## config.mk

```make
export PLATFORM = ihp-sg13g2
export DESIGN_NAME = adc_px_capture_mc
export DESIGN_NICKNAME = d
export VERILOG_FILES = /design/src/rtl/adc_px_capture_mc.sv
export SDC_FILE = /design/constraint.sdc
export NUM_CORES = 1
export LEC_CHECK = 0
export BUFFER_PORTS_ARGS = -buffer_cell sg13g2_buf_2
export CORE_AREA = 18 18 248 205
export DETAILED_ROUTE_END_ITERATION = 8
export DIE_AREA = 0 0 266 223
export GPL_TIMING_DRIVEN = 0
export PLACE_DENSITY_LB_ADDON = 0.2
export SLEW_MARGIN = 10
export SYNTH_ARGS = -nofsm -noshare
export SYNTH_HDL_FRONTEND = slang
export SYNTH_SLANG_ARGS = --single-unit
```

## constraint.sdc

```tcl
create_clock -name clk -period 4 [get_ports clk]
set_clock_uncertainty 0.2 [all_clocks]
set_input_delay 0.4 -clock clk [delete_from_list [all_inputs] [get_ports clk]]
set_output_delay 0.4 -clock clk [all_outputs]
set_load 0.03 [all_outputs]
```

## src/rtl/adc_px_capture_mc.sv

```systemverilog
// Multi-channel serial ADC capture: one shared CS/SCLK, per-channel deserialisers,
// byte-lane packing into 32-bit words with a single-entry output register.
module adc_px_capture_mc #(
    parameter int NCH        = 4,
    parameter int ADC_BITS   = 8,
    parameter int FRAME_BITS = 16,
    parameter int LEAD_BITS  = 3,
    parameter int SCLK_DIV   = 2,
    parameter int QUIET_CYC  = 4,
    parameter int PACK       = 4
) (
    input  logic              clk,
    input  logic              reset,
    input  logic              start,
    input  logic              continuous,
    input  logic              flush,
    input  logic              clr_overflow,
    input  logic [NCH-1:0]    miso,
    output logic              cs,
    output logic              sclk,
    output logic              busy,
    output logic              px_valid,
    output logic [NCH*8-1:0]  px_data,
    output logic              word_valid,
    input  logic              word_ready,
    output logic [NCH*32-1:0] word_data,
    output logic              overflow
);

    localparam int CNT_MAX = (SCLK_DIV > QUIET_CYC) ? SCLK_DIV : QUIET_CYC;
    localparam int CW      = $clog2(CNT_MAX + 1);
    localparam int HW      = $clog2(2 * FRAME_BITS + 1);
    localparam int PW      = (PACK > 1) ? $clog2(PACK) : 1;

    localparam logic [CW-1:0] DIV_LAST   = CW'(SCLK_DIV - 1);
    localparam logic [CW-1:0] QUIET_LAST = CW'(QUIET_CYC - 1);
    localparam logic [HW-1:0] HALF_LAST  = HW'(2 * FRAME_BITS);
    localparam logic [HW-1:0] H_FIRST    = HW'(2 * LEAD_BITS);
    localparam logic [HW-1:0] H_LAST     = HW'(2 * (LEAD_BITS + ADC_BITS - 1));
    localparam logic [PW-1:0] PACK_LAST  = PW'(PACK - 1);

    typedef enum logic [1:0] {IDLE, SETUP, SHIFT, QUIET} state_t;

    state_t                    state_q, state_d;
    logic [CW-1:0]             cnt_q, cnt_d;
    logic [HW-1:0]             half_q, half_d;
    logic [NCH*ADC_BITS-1:0]   sh_q, sh_d;
    logic [PW-1:0]             pack_cnt_q, pack_cnt_d;
    logic [NCH*32-1:0]         pack_buf_q, pack_buf_d;
    logic                      cs_d, sclk_d, px_valid_d, word_valid_d, overflow_d;
    logic [NCH*8-1:0]          px_data_d;
    logic [NCH*32-1:0]         word_data_d, word_new;
    logic                      tick, sample, px_done, complete;

    assign busy = (state_q != IDLE);

    always_comb begin
        state_d      = state_q;
        cnt_d        = cnt_q;
        half_d       = half_q;
        cs_d         = cs;
        sclk_d       = sclk;
        sh_d         = sh_q;
        px_valid_d   = 1'b0;
        px_data_d    = px_data;
        pack_cnt_d   = pack_cnt_q;
        pack_buf_d   = pack_buf_q;
        word_valid_d = word_valid;
        word_data_d  = word_data;
        overflow_d   = overflow;
        word_new     = '0;
        sample       = 1'b0;
        px_done      = 1'b0;
        complete     = 1'b0;
        tick         = (cnt_q == DIV_LAST);

        case (state_q)
            IDLE: begin
                cnt_d  = '0;
                half_d = '0;
                cs_d   = 1'b1;
                sclk_d = 1'b1;
                if (start) begin
                    state_d = SETUP;
                    cs_d    = 1'b0;
                end
            end
            SETUP: begin
                cs_d   = 1'b0;
                sclk_d = 1'b1;
                cnt_d  = cnt_q + 1'b1;
                if (tick) begin
                    state_d = SHIFT;
                    cnt_d   = '0;
                    half_d  = '0;
                    sclk_d  = 1'b0;
                end
            end
            SHIFT: begin
                cnt_d = cnt_q + 1'b1;
                if (tick) begin
                    cnt_d  = '0;
                    sclk_d = ~sclk;
                    sample = ~sclk;
                    // Final low half: the return to idle-high is the last sampling rise.
                    if (half_q == HALF_LAST) begin
                        state_d = QUIET;
                        cs_d    = 1'b1;
                        sclk_d  = 1'b1;
                        px_done = 1'b1;
                    end else begin
                        half_d = half_q + 1'b1;
                    end
                end
            end
            QUIET: begin
                cs_d   = 1'b1;
                sclk_d = 1'b1;
                cnt_d  = cnt_q + 1'b1;
                if (cnt_q == QUIET_LAST) begin
                    cnt_d = '0;
                    if (continuous) begin
                        state_d = SETUP;
                        cs_d    = 1'b0;
                    end else begin
                        state_d = IDLE;
                    end
                end
            end
            default: state_d = IDLE;
        endcase

        // Rising edges land on even half indices; half/2 is the frame bit number.
        if (sample && half_q >= H_FIRST && half_q <= H_LAST) begin
            for (int unsigned ch = 0; ch < NCH; ch++) begin
                sh_d[ch*ADC_BITS +: ADC_BITS] = (sh_q[ch*ADC_BITS +: ADC_BITS] << 1)
                                              | ADC_BITS'(miso[ch]);
            end
        end

        if (px_done) begin
            px_valid_d = 1'b1;
            for (int unsigned ch = 0; ch < NCH; ch++) begin
                px_data_d[ch*8 +: 8] = 8'(sh_d[ch*ADC_BITS +: ADC_BITS]);
                pack_buf_d[ch*32 + 8*32'(pack_cnt_q) +: 8] = 8'(sh_d[ch*ADC_BITS +: ADC_BITS]);
            end
            if (pack_cnt_q == PACK_LAST || flush) begin
                complete = 1'b1;
            end else begin
                pack_cnt_d = pack_cnt_q + 1'b1;
            end
        end else if (flush && pack_cnt_q != '0) begin
            complete = 1'b1;
        end

        if (complete) begin
            word_new   = pack_buf_d;
            pack_buf_d = '0;
            pack_cnt_d = '0;
        end

        if (clr_overflow) overflow_d = 1'b0;
        if (word_valid && word_ready) word_valid_d = 1'b0;
        if (complete) begin
            if (!word_valid || word_ready) begin
                word_valid_d = 1'b1;
                word_data_d  = word_new;
            end else begin
                overflow_d = 1'b1;
            end
        end
    end

    always_ff @(posedge clk or negedge reset) begin
        if (!reset) begin
            state_q    <= IDLE;
            cnt_q      <= '0;
            half_q     <= '0;
            sh_q       <= '0;
            pack_cnt_q <= '0;
            pack_buf_q <= '0;
            cs         <= 1'b1;
            sclk       <= 1'b1;
            px_valid   <= 1'b0;
            px_data    <= '0;
            word_valid <= 1'b0;
            word_data  <= '0;
            overflow   <= 1'b0;
        end else begin
            state_q    <= state_d;
            cnt_q      <= cnt_d;
            half_q     <= half_d;
            sh_q       <= sh_d;
            pack_cnt_q <= pack_cnt_d;
            pack_buf_q <= pack_buf_d;
            cs         <= cs_d;
            sclk       <= sclk_d;
            px_valid   <= px_valid_d;
            px_data    <= px_data_d;
            word_valid <= word_valid_d;
            word_data  <= word_data_d;
            overflow   <= overflow_d;
        end
    end

endmodule

```

==> results.cfg, run 1 <==
[critical_path]
arrival_ns = 2.48
startpoint_type = register
worstPathMaxFanout = 8
setup.worst_path.class = reg2reg
required_ns = 3.99
cp-end-kind = register

[cts]
cts_buffer_depth = 3
clock_sinks = 338
post_cts_resized = 0
cts_hold_buf = 0
insertion_delay_ns = 0.32
cts_tree = done
cts_root_buffer = buf_8
cts_setup_buffers = 0
clk_pin_slew_ns = 0.03
htree_levels = 3
cts_buffers = 52

[timing]
fin_crit_sh_pct = 62.06
timing.fmax_ghz = 0.4028
maxSlewViolCount = 0
whs_ns = 0.03419
finalSetupViolations = 0
rsz0062_at_grt = false
period_needed_ns = 2.483
tns_ns = 0
drv_fanout = 0
tightest_slew_ns = 0.5859
slew_headroom_pct = 76.63
finalHoldViolCount = 0

[route]
viasPerCell = 6.262
dr.max_layer_used = Metal4
postRouteAntennaNets = 0
drt-total-wl_um = 51020
wl_metal3_um = 23640
drt-metal2-wl_um = 26380
drt_iter0_markers = 522
dr_total_vias = 8980
avgRoutedWirePerCell_um = 35.58
wl_metal4_um = 1003
drc = 0
first_pass_iters = 4

[logic_synthesis]
synthFlopType = dfrbpq_1
synthCells = 1084
syn_area_per_cell_um2 = 23.84
ys.warnings.count = 1
synth_area_mm2 = 0.02585
ys_seq_area_share_pct = 64.06
synth.distinct_cells = 28
synth_fp_nets = 1095
synth-seq-cells = 338

[cells_and_area]
antenna_cells = 0
final_cells = 1434
final_nets = 1441
final_common_cell = dfrbpq_1
drive_gt1_share_pct = 20.71
syn_to_final_growth_pct = 18.85
utilization_pct = 72.29
final_cell_mix = dfrbpq_1, mux2_1, buf_2

[power]
p_leak_nw = 993.2
p_total_mw = 7.831
intPower_mw = 6.659
swShare_pct = 14.95
p_switching_mw = 1.171
p_per_area_mw_per_mm2 = 254.9
power_frac_seq_pct = 59.3
pwr-share-comb_pct = 3.5
ir_drop_mv = 2.782
p_clk_share_pct = 37.2

[floorplanning]
num_rows = 49
ios = 177
tap-cell-count = 0
dieArea_mm2 = 0.05932
coreArea_mm2 = 0.04250
die_w_um = 266
die_h_um = 223
initial_utilization_pct = 60.82

[placement]
hpwl_um = 38540
gp_congestion = 0.5058
dp.cells = 1376
io_buffers = 176

[global_routing]
grt.total_usage_pct = 11.24
antenna_found_initial = 0
grt_pass1_vias = 9751
overflow = 0
grt_max_degree = 9
grt_first_pass_wirelength_um = 76010

[outcome]
status = finished, final reports clean

[worst_hold_path]
hp-class = in2reg

[flow_run]
maxCapViolations = 0
## sequential cells by signal, summed over array words and instances (netlist names)
name,cells
overflow,1
cnt_q,3
sh_q,32
cs,1
pack_buf_q,128
px_valid,1
sclk,1
pack_cnt_q,2
state_q,2
half_q,6
px_data,32
word_data,128
word_valid,1
## cells by family (layout without fill, tap and decap cells)
group / Yosys count / count (layout) / synth area share [%]
and+or+nand+nor: 314 / 314 / 10.45
muxes: 257 / 257 / 18.04
DFF: 338 / 338 / 64.06
buffers and inverters: 109 / 459 / 4.998
xor gates and xnor gates: 2 / 2 / 0.1123
AOI/OAI and AO/OA: 64 / 64 / 2.344
## layout make-up
cell class / count / area, um2
buffer: 96 / 1221
clock buffer: 58 / 2435
fill: 1694 / 11780
inverter: 13 / 70.76
multi-input combinational: 637 / 7998
sequential: 338 / 16560
timing repair buffer: 292 / 2439
## synthesized netlist by cell type (6+ instances only)
cell type / instances / area share [%]
inv_1: 13 / 0.27
mux2_1: 257 / 18
and2_1: 131 / 4.6
nor3_1: 7 / 0.25
nand2b_1: 37 / 1.3
dfrbpq_1: 338 / 64
o21ai_1: 45 / 1.6
buf_1: 38 / 1.1
a21oi_1: 11 / 0.39
buf_8: 27 / 2.5
nand2_1: 108 / 3.0
buf_2: 26 / 0.91
nor2_1: 7 / 0.20
a21o_1: 6 / 0.29
## routing by layer
layer	GRT usage [%]	up-vias
Metal4	0.09549	0
Metal3	18.75	119
Metal2	26.96	4270
Metal5	0	-
Metal1	-	4591
## worst max-delay path, cell delays in order (launching register included)
cell and delay [ns]:
dfrbpq_1 0.17, buf_4 0.09, nor4_2 0.15, and2_1 0.12, buf_2 0.11, o21ai_1 0.09, a22oi_1 0.10, buf_2 0.11
buf_8 0.09, buf_1 0.46, buf_8 0.21, buf_1 0.24, mux2_1 0.22
## through the flow
stage	setup WS (ns)	cell area [um2]
2_1_floorplan	2.482	25850
3_3_place_gp	-0.9050	27440
3_5_place_dp	1.511	28290
4_1_cts	1.486	30720
5_1_grt	1.341	30720
6_report	1.517	30720
## power groups by stage
| stage | clock network [mW] | registers [mW] | logic, mW |
|---|---|---|---|
| global placement | 0 | 4.73 | 0.248 |
| floorplan | 0 | 4.68 | 0.167 |
| CTS | 2.92 | 4.64 | 0.275 |
| detailed placement | 0 | 4.68 | 0.273 |
| finish | 2.91 | 4.64 | 0.277 |
| global route | 3.03 | 4.64 | 0.307 |
## final timing paths
check	slack (ns)	to	depth (start not counted)	start
max reg2reg	1.52	word_data[94]$_DFFE_PN0P_	12	half_q[0]$_DFFE_PN0P_
max	1.52	word_data[94]$_DFFE_PN0P_	12	half_q[0]$_DFFE_PN0P_
max in group asynchronous	2.52	px_data[14]$_DFFE_PN0P_	5	reset
min	0.03	pack_cnt_q[1]$_DFFE_PN0P_	2	flush
min reg2reg	0.07	pack_buf_q[127]$_DFF_PN0_	1	pack_buf_q[127]$_DFF_PN0_
min in group asynchronous	0.64	sh_q[25]$_DFF_PN0_	4	reset
(Power assumes the default switching activity.)
==> run 2, diff against run 1 <==
--- a/config.mk
+++ b/config.mk
@@ -5,10 +5,11 @@
 export SDC_FILE = /design/constraint.sdc
 export NUM_CORES = 1
 export LEC_CHECK = 0
+export ABC_AREA = 1
 export BUFFER_PORTS_ARGS = -buffer_cell sg13g2_buf_2
-export CORE_AREA = 18 18 248 205
+export CORE_AREA = 18 18 261 216
 export DETAILED_ROUTE_END_ITERATION = 8
-export DIE_AREA = 0 0 266 223
+export DIE_AREA = 0 0 279 234
 export GPL_TIMING_DRIVEN = 0
 export PLACE_DENSITY_LB_ADDON = 0.2
 export SLEW_MARGIN = 10
==> constraint.sdc (replaced) <==
create_clock -name clk -period 2.5 [get_ports clk]
set_clock_uncertainty 0.2 [all_clocks]
set_input_delay 0.25 -clock clk [delete_from_list [all_inputs] [get_ports clk]]
set_output_delay 0.25 -clock clk [all_outputs]
set_load 0.03 [all_outputs]
==> run 2 against run 1 <==
Compared with the run above:
- design area rose by 5.0%
- register-to-register slack worse by 1.3 ns
- clock-buffer cell count did not move
- sequential share of layout area fell by 2.6 points
==> results.cfg, run 2 <==
[power]
ir_drop_mv = 17.15
pwr-share-comb_pct = 3.4
intPower_mw = 10.64
p_switching_mw = 1.926
p_leak_nw = 1171
p_clk_share_pct = 37.4
power_frac_seq_pct = 59.3
swShare_pct = 15.32
p_per_area_mw_per_mm2 = 389.8
p_total_mw = 12.57

[floorplanning]
die_w_um = 279
die_h_um = 234
tap-cell-count = 0
coreArea_mm2 = 0.04765
num_rows = 52
dieArea_mm2 = 0.06529
ios = 177
initial_utilization_pct = 56.88

[route]
drc = 0
first_pass_iters = 5
postRouteAntennaNets = 0
viasPerCell = 6.066
avgRoutedWirePerCell_um = 30.35
drt-total-wl_um = 59420
dr_total_vias = 11880
drt_iter0_markers = 572

[critical_path]
slowest_stage = buf_1
required_ns = 2.50
startpoint_type = register
worstPathMaxFanout = 8
rr_startpoint = state_q[0]$_DFFE_PN0P_
cp-end-kind = register
arrival_ns = 2.31
setup.worst_path.class = reg2reg
cp_cell_sequence = inv_2 -> nand2_2 -> inv_4 -> nand3_1 -> buf_4 -> nand2_1 -> nand2_1 -> buf_4 -> nor2_2 -> inv_1 -> buf_4 -> buf_1 -> buf_4 -> buf_1 -> nand2_1 -> nand2_1
path_buf_inv = 9
critical-path-top-delay-family = buffers and inverters
cp_slowest_stage_delay_ns = 0.35
worstSetupStartpoint = state_q[0]$_DFFE_PN0P_

[cts]
clk_pin_slew_ns = 0.03
cts_buffers = 52
insertion_delay_ns = 0.32
clock_sinks = 338
cts_setup_buffers = 0
htree_levels = 3
cts_root_buffer = buf_8
cts_tree = done
cts_buffer_depth = 3

[logic_synthesis]
synth_fp_nets = 1588
synth.distinct_cells = 24
ys_seq_area_share_pct = 61.09
yosys.cell_count.top_type = nand2_1
syn_area_per_cell_um2 = 17.19
synth_top_area_cell = dfrbpq_1
synthFlopType = dfrbpq_1
yosys-top-cells-area = dfrbpq_1, nand2_1, and3_1, nand3_1, nand2b_1
synth_area_mm2 = 0.02710
netlist.area_leader.share_pct = 61.09
ys.warnings.count = 1
synth-seq-cells = 338
synthCells = 1577
netlist_top_cells_count = nand2_1, dfrbpq_1, nand3_1, and3_1, inv_1

[cells_and_area]
final_cells = 1958
drive_gt1_share_pct = 16.80
antenna_cells = 0
final_nets = 1965
top_regs = pack_buf_q: 128 flops, word_data: 128 flops
syn_to_final_growth_pct = 18.98
final_common_cell = nand2_1
final_cell_mix = nand2_1, dfrbpq_1, buf_2
fin_area_mm2 = 0.03225

[timing]
drv_fanout = 0
maxSlewViolCount = 0
tightest_slew_ns = 0.4297
period_needed_ns = 2.304
rsz0062_at_grt = false
timing.fmax_ghz = 0.4340
slew_headroom_pct = 82.86
finalHoldViolCount = 0
finalSetupViolations = 0
fin_crit_sh_pct = 92.16

[placement]
dp.cells = 1895
gp_congestion = 0.5160
hpwl_um = 44910
io_buffers = 176
postPlaceCellArea_mm2 = 0.02973

[outcome]
status = finished, final reports clean

[global_routing]
overflow = 0
grt_max_degree = 9
grt_first_pass_wirelength_um = 90490
grt_pass1_vias = 12490
antenna_found_initial = 0
grt.total_usage_pct = 11.90

[flow_run]
maxCapViolations = 0

[worst_hold_path]
hp-class = in2reg
min_from = start
run 2: cell count changes in the layout (fill, tap and decap cells not counted), moves of 33 or more:
cell,delta
nand2_1,+374
mux2_1,-257
nand3_1,+159
and2_1,-131
and3_1,+128
inv_1,+110
nand2b_1,+64
nor2_1,+40
o21ai_1,-36
nand2_2,+33
run 2: metal layers:
layer | vias up | GRT usage, % | wire (um) | part of all wire [%]
Metal5 | - | 0 | 42 | 0.071
Metal4 | 7 | 0.1785 | 1407 | 2.4
Metal3 | 242 | 19.92 | 27740 | 47
Metal2 | 5607 | 28.31 | 30230 | 51
Metal1 | 6021 | - | - | -
run 2: layout make-up:
| type | count | area, um2 |
|---|---|---|
| buffer | 91 | 979.8 |
| fill | 2256 | 15400 |
| inverter | 128 | 709.4 |
| timing repair buffer | 323 | 2711 |
| sequential | 338 | 16560 |
| clock buffer | 58 | 2435 |
| multi-input combinational | 1020 | 8856 |
run 2: tightest hold or removal path: cells and delay by family:
kind | cells | cell delay, ns
AND/OR/NAND/NOR | 1 | 0.05
buffers and inverters | 2 | 0.09
AO/OA/AOI/OAI | 2 | 0.13
run 2: timing repair:
action                                  in CTS  in global routing
endpoints found under the setup margin       0                 11
hold buffers                                 5                  0
hold endpoints to repair                     6                  0
gates resized for setup                      0                  1
run 2: logic make-up (layout without fill, tap and decap cells):
| logic type | Yosys count | count (layout) | synth area share, % |
|---|---|---|---|
| DFF | 338 | 338 | 61.09 |
| AOI/OAI and AO/OA | 53 | 53 | 1.807 |
| and+or+nand+nor | 967 | 967 | 30.87 |
| buffers and inverters | 219 | 600 | 6.232 |
run 2: worst paths after layout:
check                                             to  slack, ns  depth (start not counted)
max                        word_data[92]$_DFFE_PN0P_       0.20                         16
min                                   cs$_DFFE_PN1P_       0.04                          5
max reg2reg                word_data[92]$_DFFE_PN0P_       0.20                         16
min reg2reg                 word_data[9]$_DFFE_PN0P_       0.09                          2
max in group asynchronous  word_data[63]$_DFFE_PN0P_       0.99                          6
min in group asynchronous  pack_buf_q[109]$_DFF_PN0_       0.26                          3
run 2: through the flow:
stage / utilization, % / setup WS [ns] / TNS (ns) / hold slack [ns]
after floorplan: - / 1.043 / 0 / 0.07175
final: 67.68 / 0.1961 / 0 / 0.03857
after CTS: 67.68 / 0.06876 / 0 / 0.01161
after global routing: 67.68 / 0.01734 / 0 / 0.03448
after global placement: 60.24 / -2.390 / -748.11 / 0.08007
after detailed placement: 62.40 / 0.08059 / 0 / 0.08255
run 2: power by group through the flow:
stage	Clock (mW)	Sequential (mW)	Combinational [mW]
5_1_grt	4.88	7.45	0.470
6_report	4.70	7.45	0.423
3_3_place_gp	0	7.59	0.373
3_5_place_dp	0	7.51	0.417
4_1_cts	4.70	7.45	0.423
2_1_floorplan	0	7.51	0.240
==> run 3, diff against run 2 <==
--- a/config.mk
+++ b/config.mk
@@ -11,7 +11,9 @@
 export DETAILED_ROUTE_END_ITERATION = 8
 export DIE_AREA = 0 0 279 234
 export GPL_TIMING_DRIVEN = 0
+export MAX_ROUTING_LAYER = Metal4
 export PLACE_DENSITY_LB_ADDON = 0.2
+export SETUP_SLACK_MARGIN = 0.2
 export SLEW_MARGIN = 10
 export SYNTH_ARGS = -nofsm -noshare
 export SYNTH_HDL_FRONTEND = slang
==> run 3 against run 2 <==
Compared with the run above:
- hold slack worse by 0.0048 ns
- sequential share of layout area barely moved
- setup slack better by 0.12 ns
- combinational power is essentially flat
- design area about the same
- clock power about the same
- clock-buffer cell count did not move
- via count decreased by 0.34%
- wire length hardly changed
- total power about the same
- die area unchanged
- critical path depth down 1
- critical path type unchanged
- largest power group unchanged
==> results.cfg, run 3 (synthesis gave the netlist of run 2 again) <==
[cts]
cts_tree = done
cts_buffers = 52
cts_root_buffer = buf_8
clk_pin_slew_ns = 0.03
clock_sinks = 338
htree_levels = 3
insertion_delay_ns = 0.32
cts_buffer_depth = 3
cts_setup_buffers = 0

[worst_hold_path]
whs_path_depth = 5
hp-class = in2reg

[cells_and_area]
final_nets = 1965
final_cells = 1958
final_common_cell = nand2_1
syn_to_final_growth_pct = 19.04
top_regs = pack_buf_q: 128 flops, word_data: 128 flops
drive_gt1_share_pct = 17.06
final_cell_mix = nand2_1, dfrbpq_1, buf_2
antenna_cells = 0

[timing]
finalSetupViolations = 0
finalHoldViolCount = 0
fin_crit_sh_pct = 87.36
setup_slack_ns = 0.3159
rsz0062_at_grt = false
drv_fanout = 0
timing.fmax_ghz = 0.4579
slew_headroom_pct = 85.73
maxSlewViolCount = 0
tightest_slew_ns = 0.3578
period_needed_ns = 2.184

[critical_path]
worstRegToRegCells = 15
cp-end-kind = register
setup.worst_path.class = reg2reg
startpoint_type = register
worstPathMaxFanout = 8
arrival_ns = 2.18
required_ns = 2.50

[route]
drt-total-wl_um = 59470
dr_total_vias = 11840
viasPerCell = 6.045
drt_iter0_markers = 593
first_pass_iters = 5
avgRoutedWirePerCell_um = 30.37
drc = 0
postRouteAntennaNets = 0

[power]
p_switching_mw = 1.925
ir_drop_mv = 17.28
pwr-share-comb_pct = 3.4
swShare_pct = 15.32
intPower_mw = 10.64
power_frac_seq_pct = 59.3
p_leak_nw = 1171
p_clk_share_pct = 37.4
p_per_area_mw_per_mm2 = 389.6

[placement]
io_buffers = 176
hpwl_um = 44910
gp_congestion = 0.6433
dp.cells = 1895
pre_cts_ws_ns = 0.08059

[floorplanning]
num_rows = 52
dieArea_mm2 = 0.06529
die_w_um = 279
tap-cell-count = 0
initial_utilization_pct = 56.88
coreArea_mm2 = 0.04765
ios = 177
die_h_um = 234

[global_routing]
overflow = 0
antenna_found_initial = 0
grt.total_usage_pct = 16.45
grt_max_degree = 9
grt_pass1_vias = 12610
grt_first_pass_wirelength_um = 90700

[outcome]
status = finished, final reports clean

[flow_run]
maxCapViolations = 0
## run 3: changes by cell type in the layout (fill, tap and decap cells not counted)
cell,before,now
buf_2,192,196
buf_4,29,30
buf_1,183,178
## run 3: worst paths after layout
| path | from | endpoint | slack [ns] |
|---|---|---|---|
| max | state_q[1]$_DFFE_PN0P_ | word_data[70]$_DFFE_PN0P_ | 0.32 |
| min | start | cs$_DFFE_PN1P_ | 0.03 |
| max reg2reg | state_q[1]$_DFFE_PN0P_ | word_data[70]$_DFFE_PN0P_ | 0.32 |
| min reg2reg | word_data[9]$_DFFE_PN0P_ | word_data[9]$_DFFE_PN0P_ | 0.09 |
| max in group asynchronous | reset | word_data[63]$_DFFE_PN0P_ | 1.01 |
| min in group asynchronous | reset | pack_buf_q[109]$_DFF_PN0_ | 0.26 |
## run 3: through the flow
step | util [%] | hold slack [ns] | TNS (ns) | power [mW] | cell area [um2]
floorplan | - | 0.07175 | 0 | 7.749 | 27100
finish | 67.72 | 0.03382 | 0 | 12.57 | 32260
CTS | 67.69 | 0.01161 | 0 | 12.57 | 32250
global placement | 60.24 | 0.08007 | -748.11 | 7.961 | 28700
global route | 67.72 | 0.03300 | 0 | 12.80 | 32260
detailed placement | 62.40 | 0.08255 | 0 | 7.928 | 29730
## run 3: final cells by class
| class | instances | area (um2) |
|---|---|---|
| clock buffer | 58 | 2435 |
| multi-input combinational | 1020 | 8856 |
| fill | 2251 | 15380 |
| timing repair buffer | 323 | 2725 |
| buffer | 91 | 979.8 |
| inverter | 128 | 709.4 |
| sequential | 338 | 16560 |
## run 3: metal layers
layer / GRT usage [%] / wire length, um
Metal3: 19.89 / 27730
Metal2: 28.36 / 30220
Metal5: - / 0
Metal4: 0.1851 / 1527
## run 3: repair_timing
item	CTS	global route
hold endpoints to repair	6	0
gates cloned	0	0
resized for setup	2	5
pin swaps	0	1
hold buffers	5	0
endpoints found under the setup margin	65	27
## run 3: critical path, stage by stage, from the launching register on
cell      delay, ns
dfrbpq_1       0.18
buf_8          0.08
nand2_2        0.11
inv_4          0.07
nand3_1        0.14
buf_4          0.14
nand2_1        0.04
nand2_1        0.05
buf_4          0.10
nor2_2         0.09
buf_8          0.10
buf_4          0.15
buf_4          0.13
buf_1          0.17
nand3_1        0.21
nand2_1        0.07
## run 3: power by group through the flow
stage	clock, mW	sequential, mW	combinational (mW)
finish	4.70	7.45	0.422
global route	4.88	7.45	0.470
CTS	4.70	7.45	0.423
detailed placement	0	7.51	0.417
global placement	0	7.59	0.373
floorplan	0	7.51	0.240
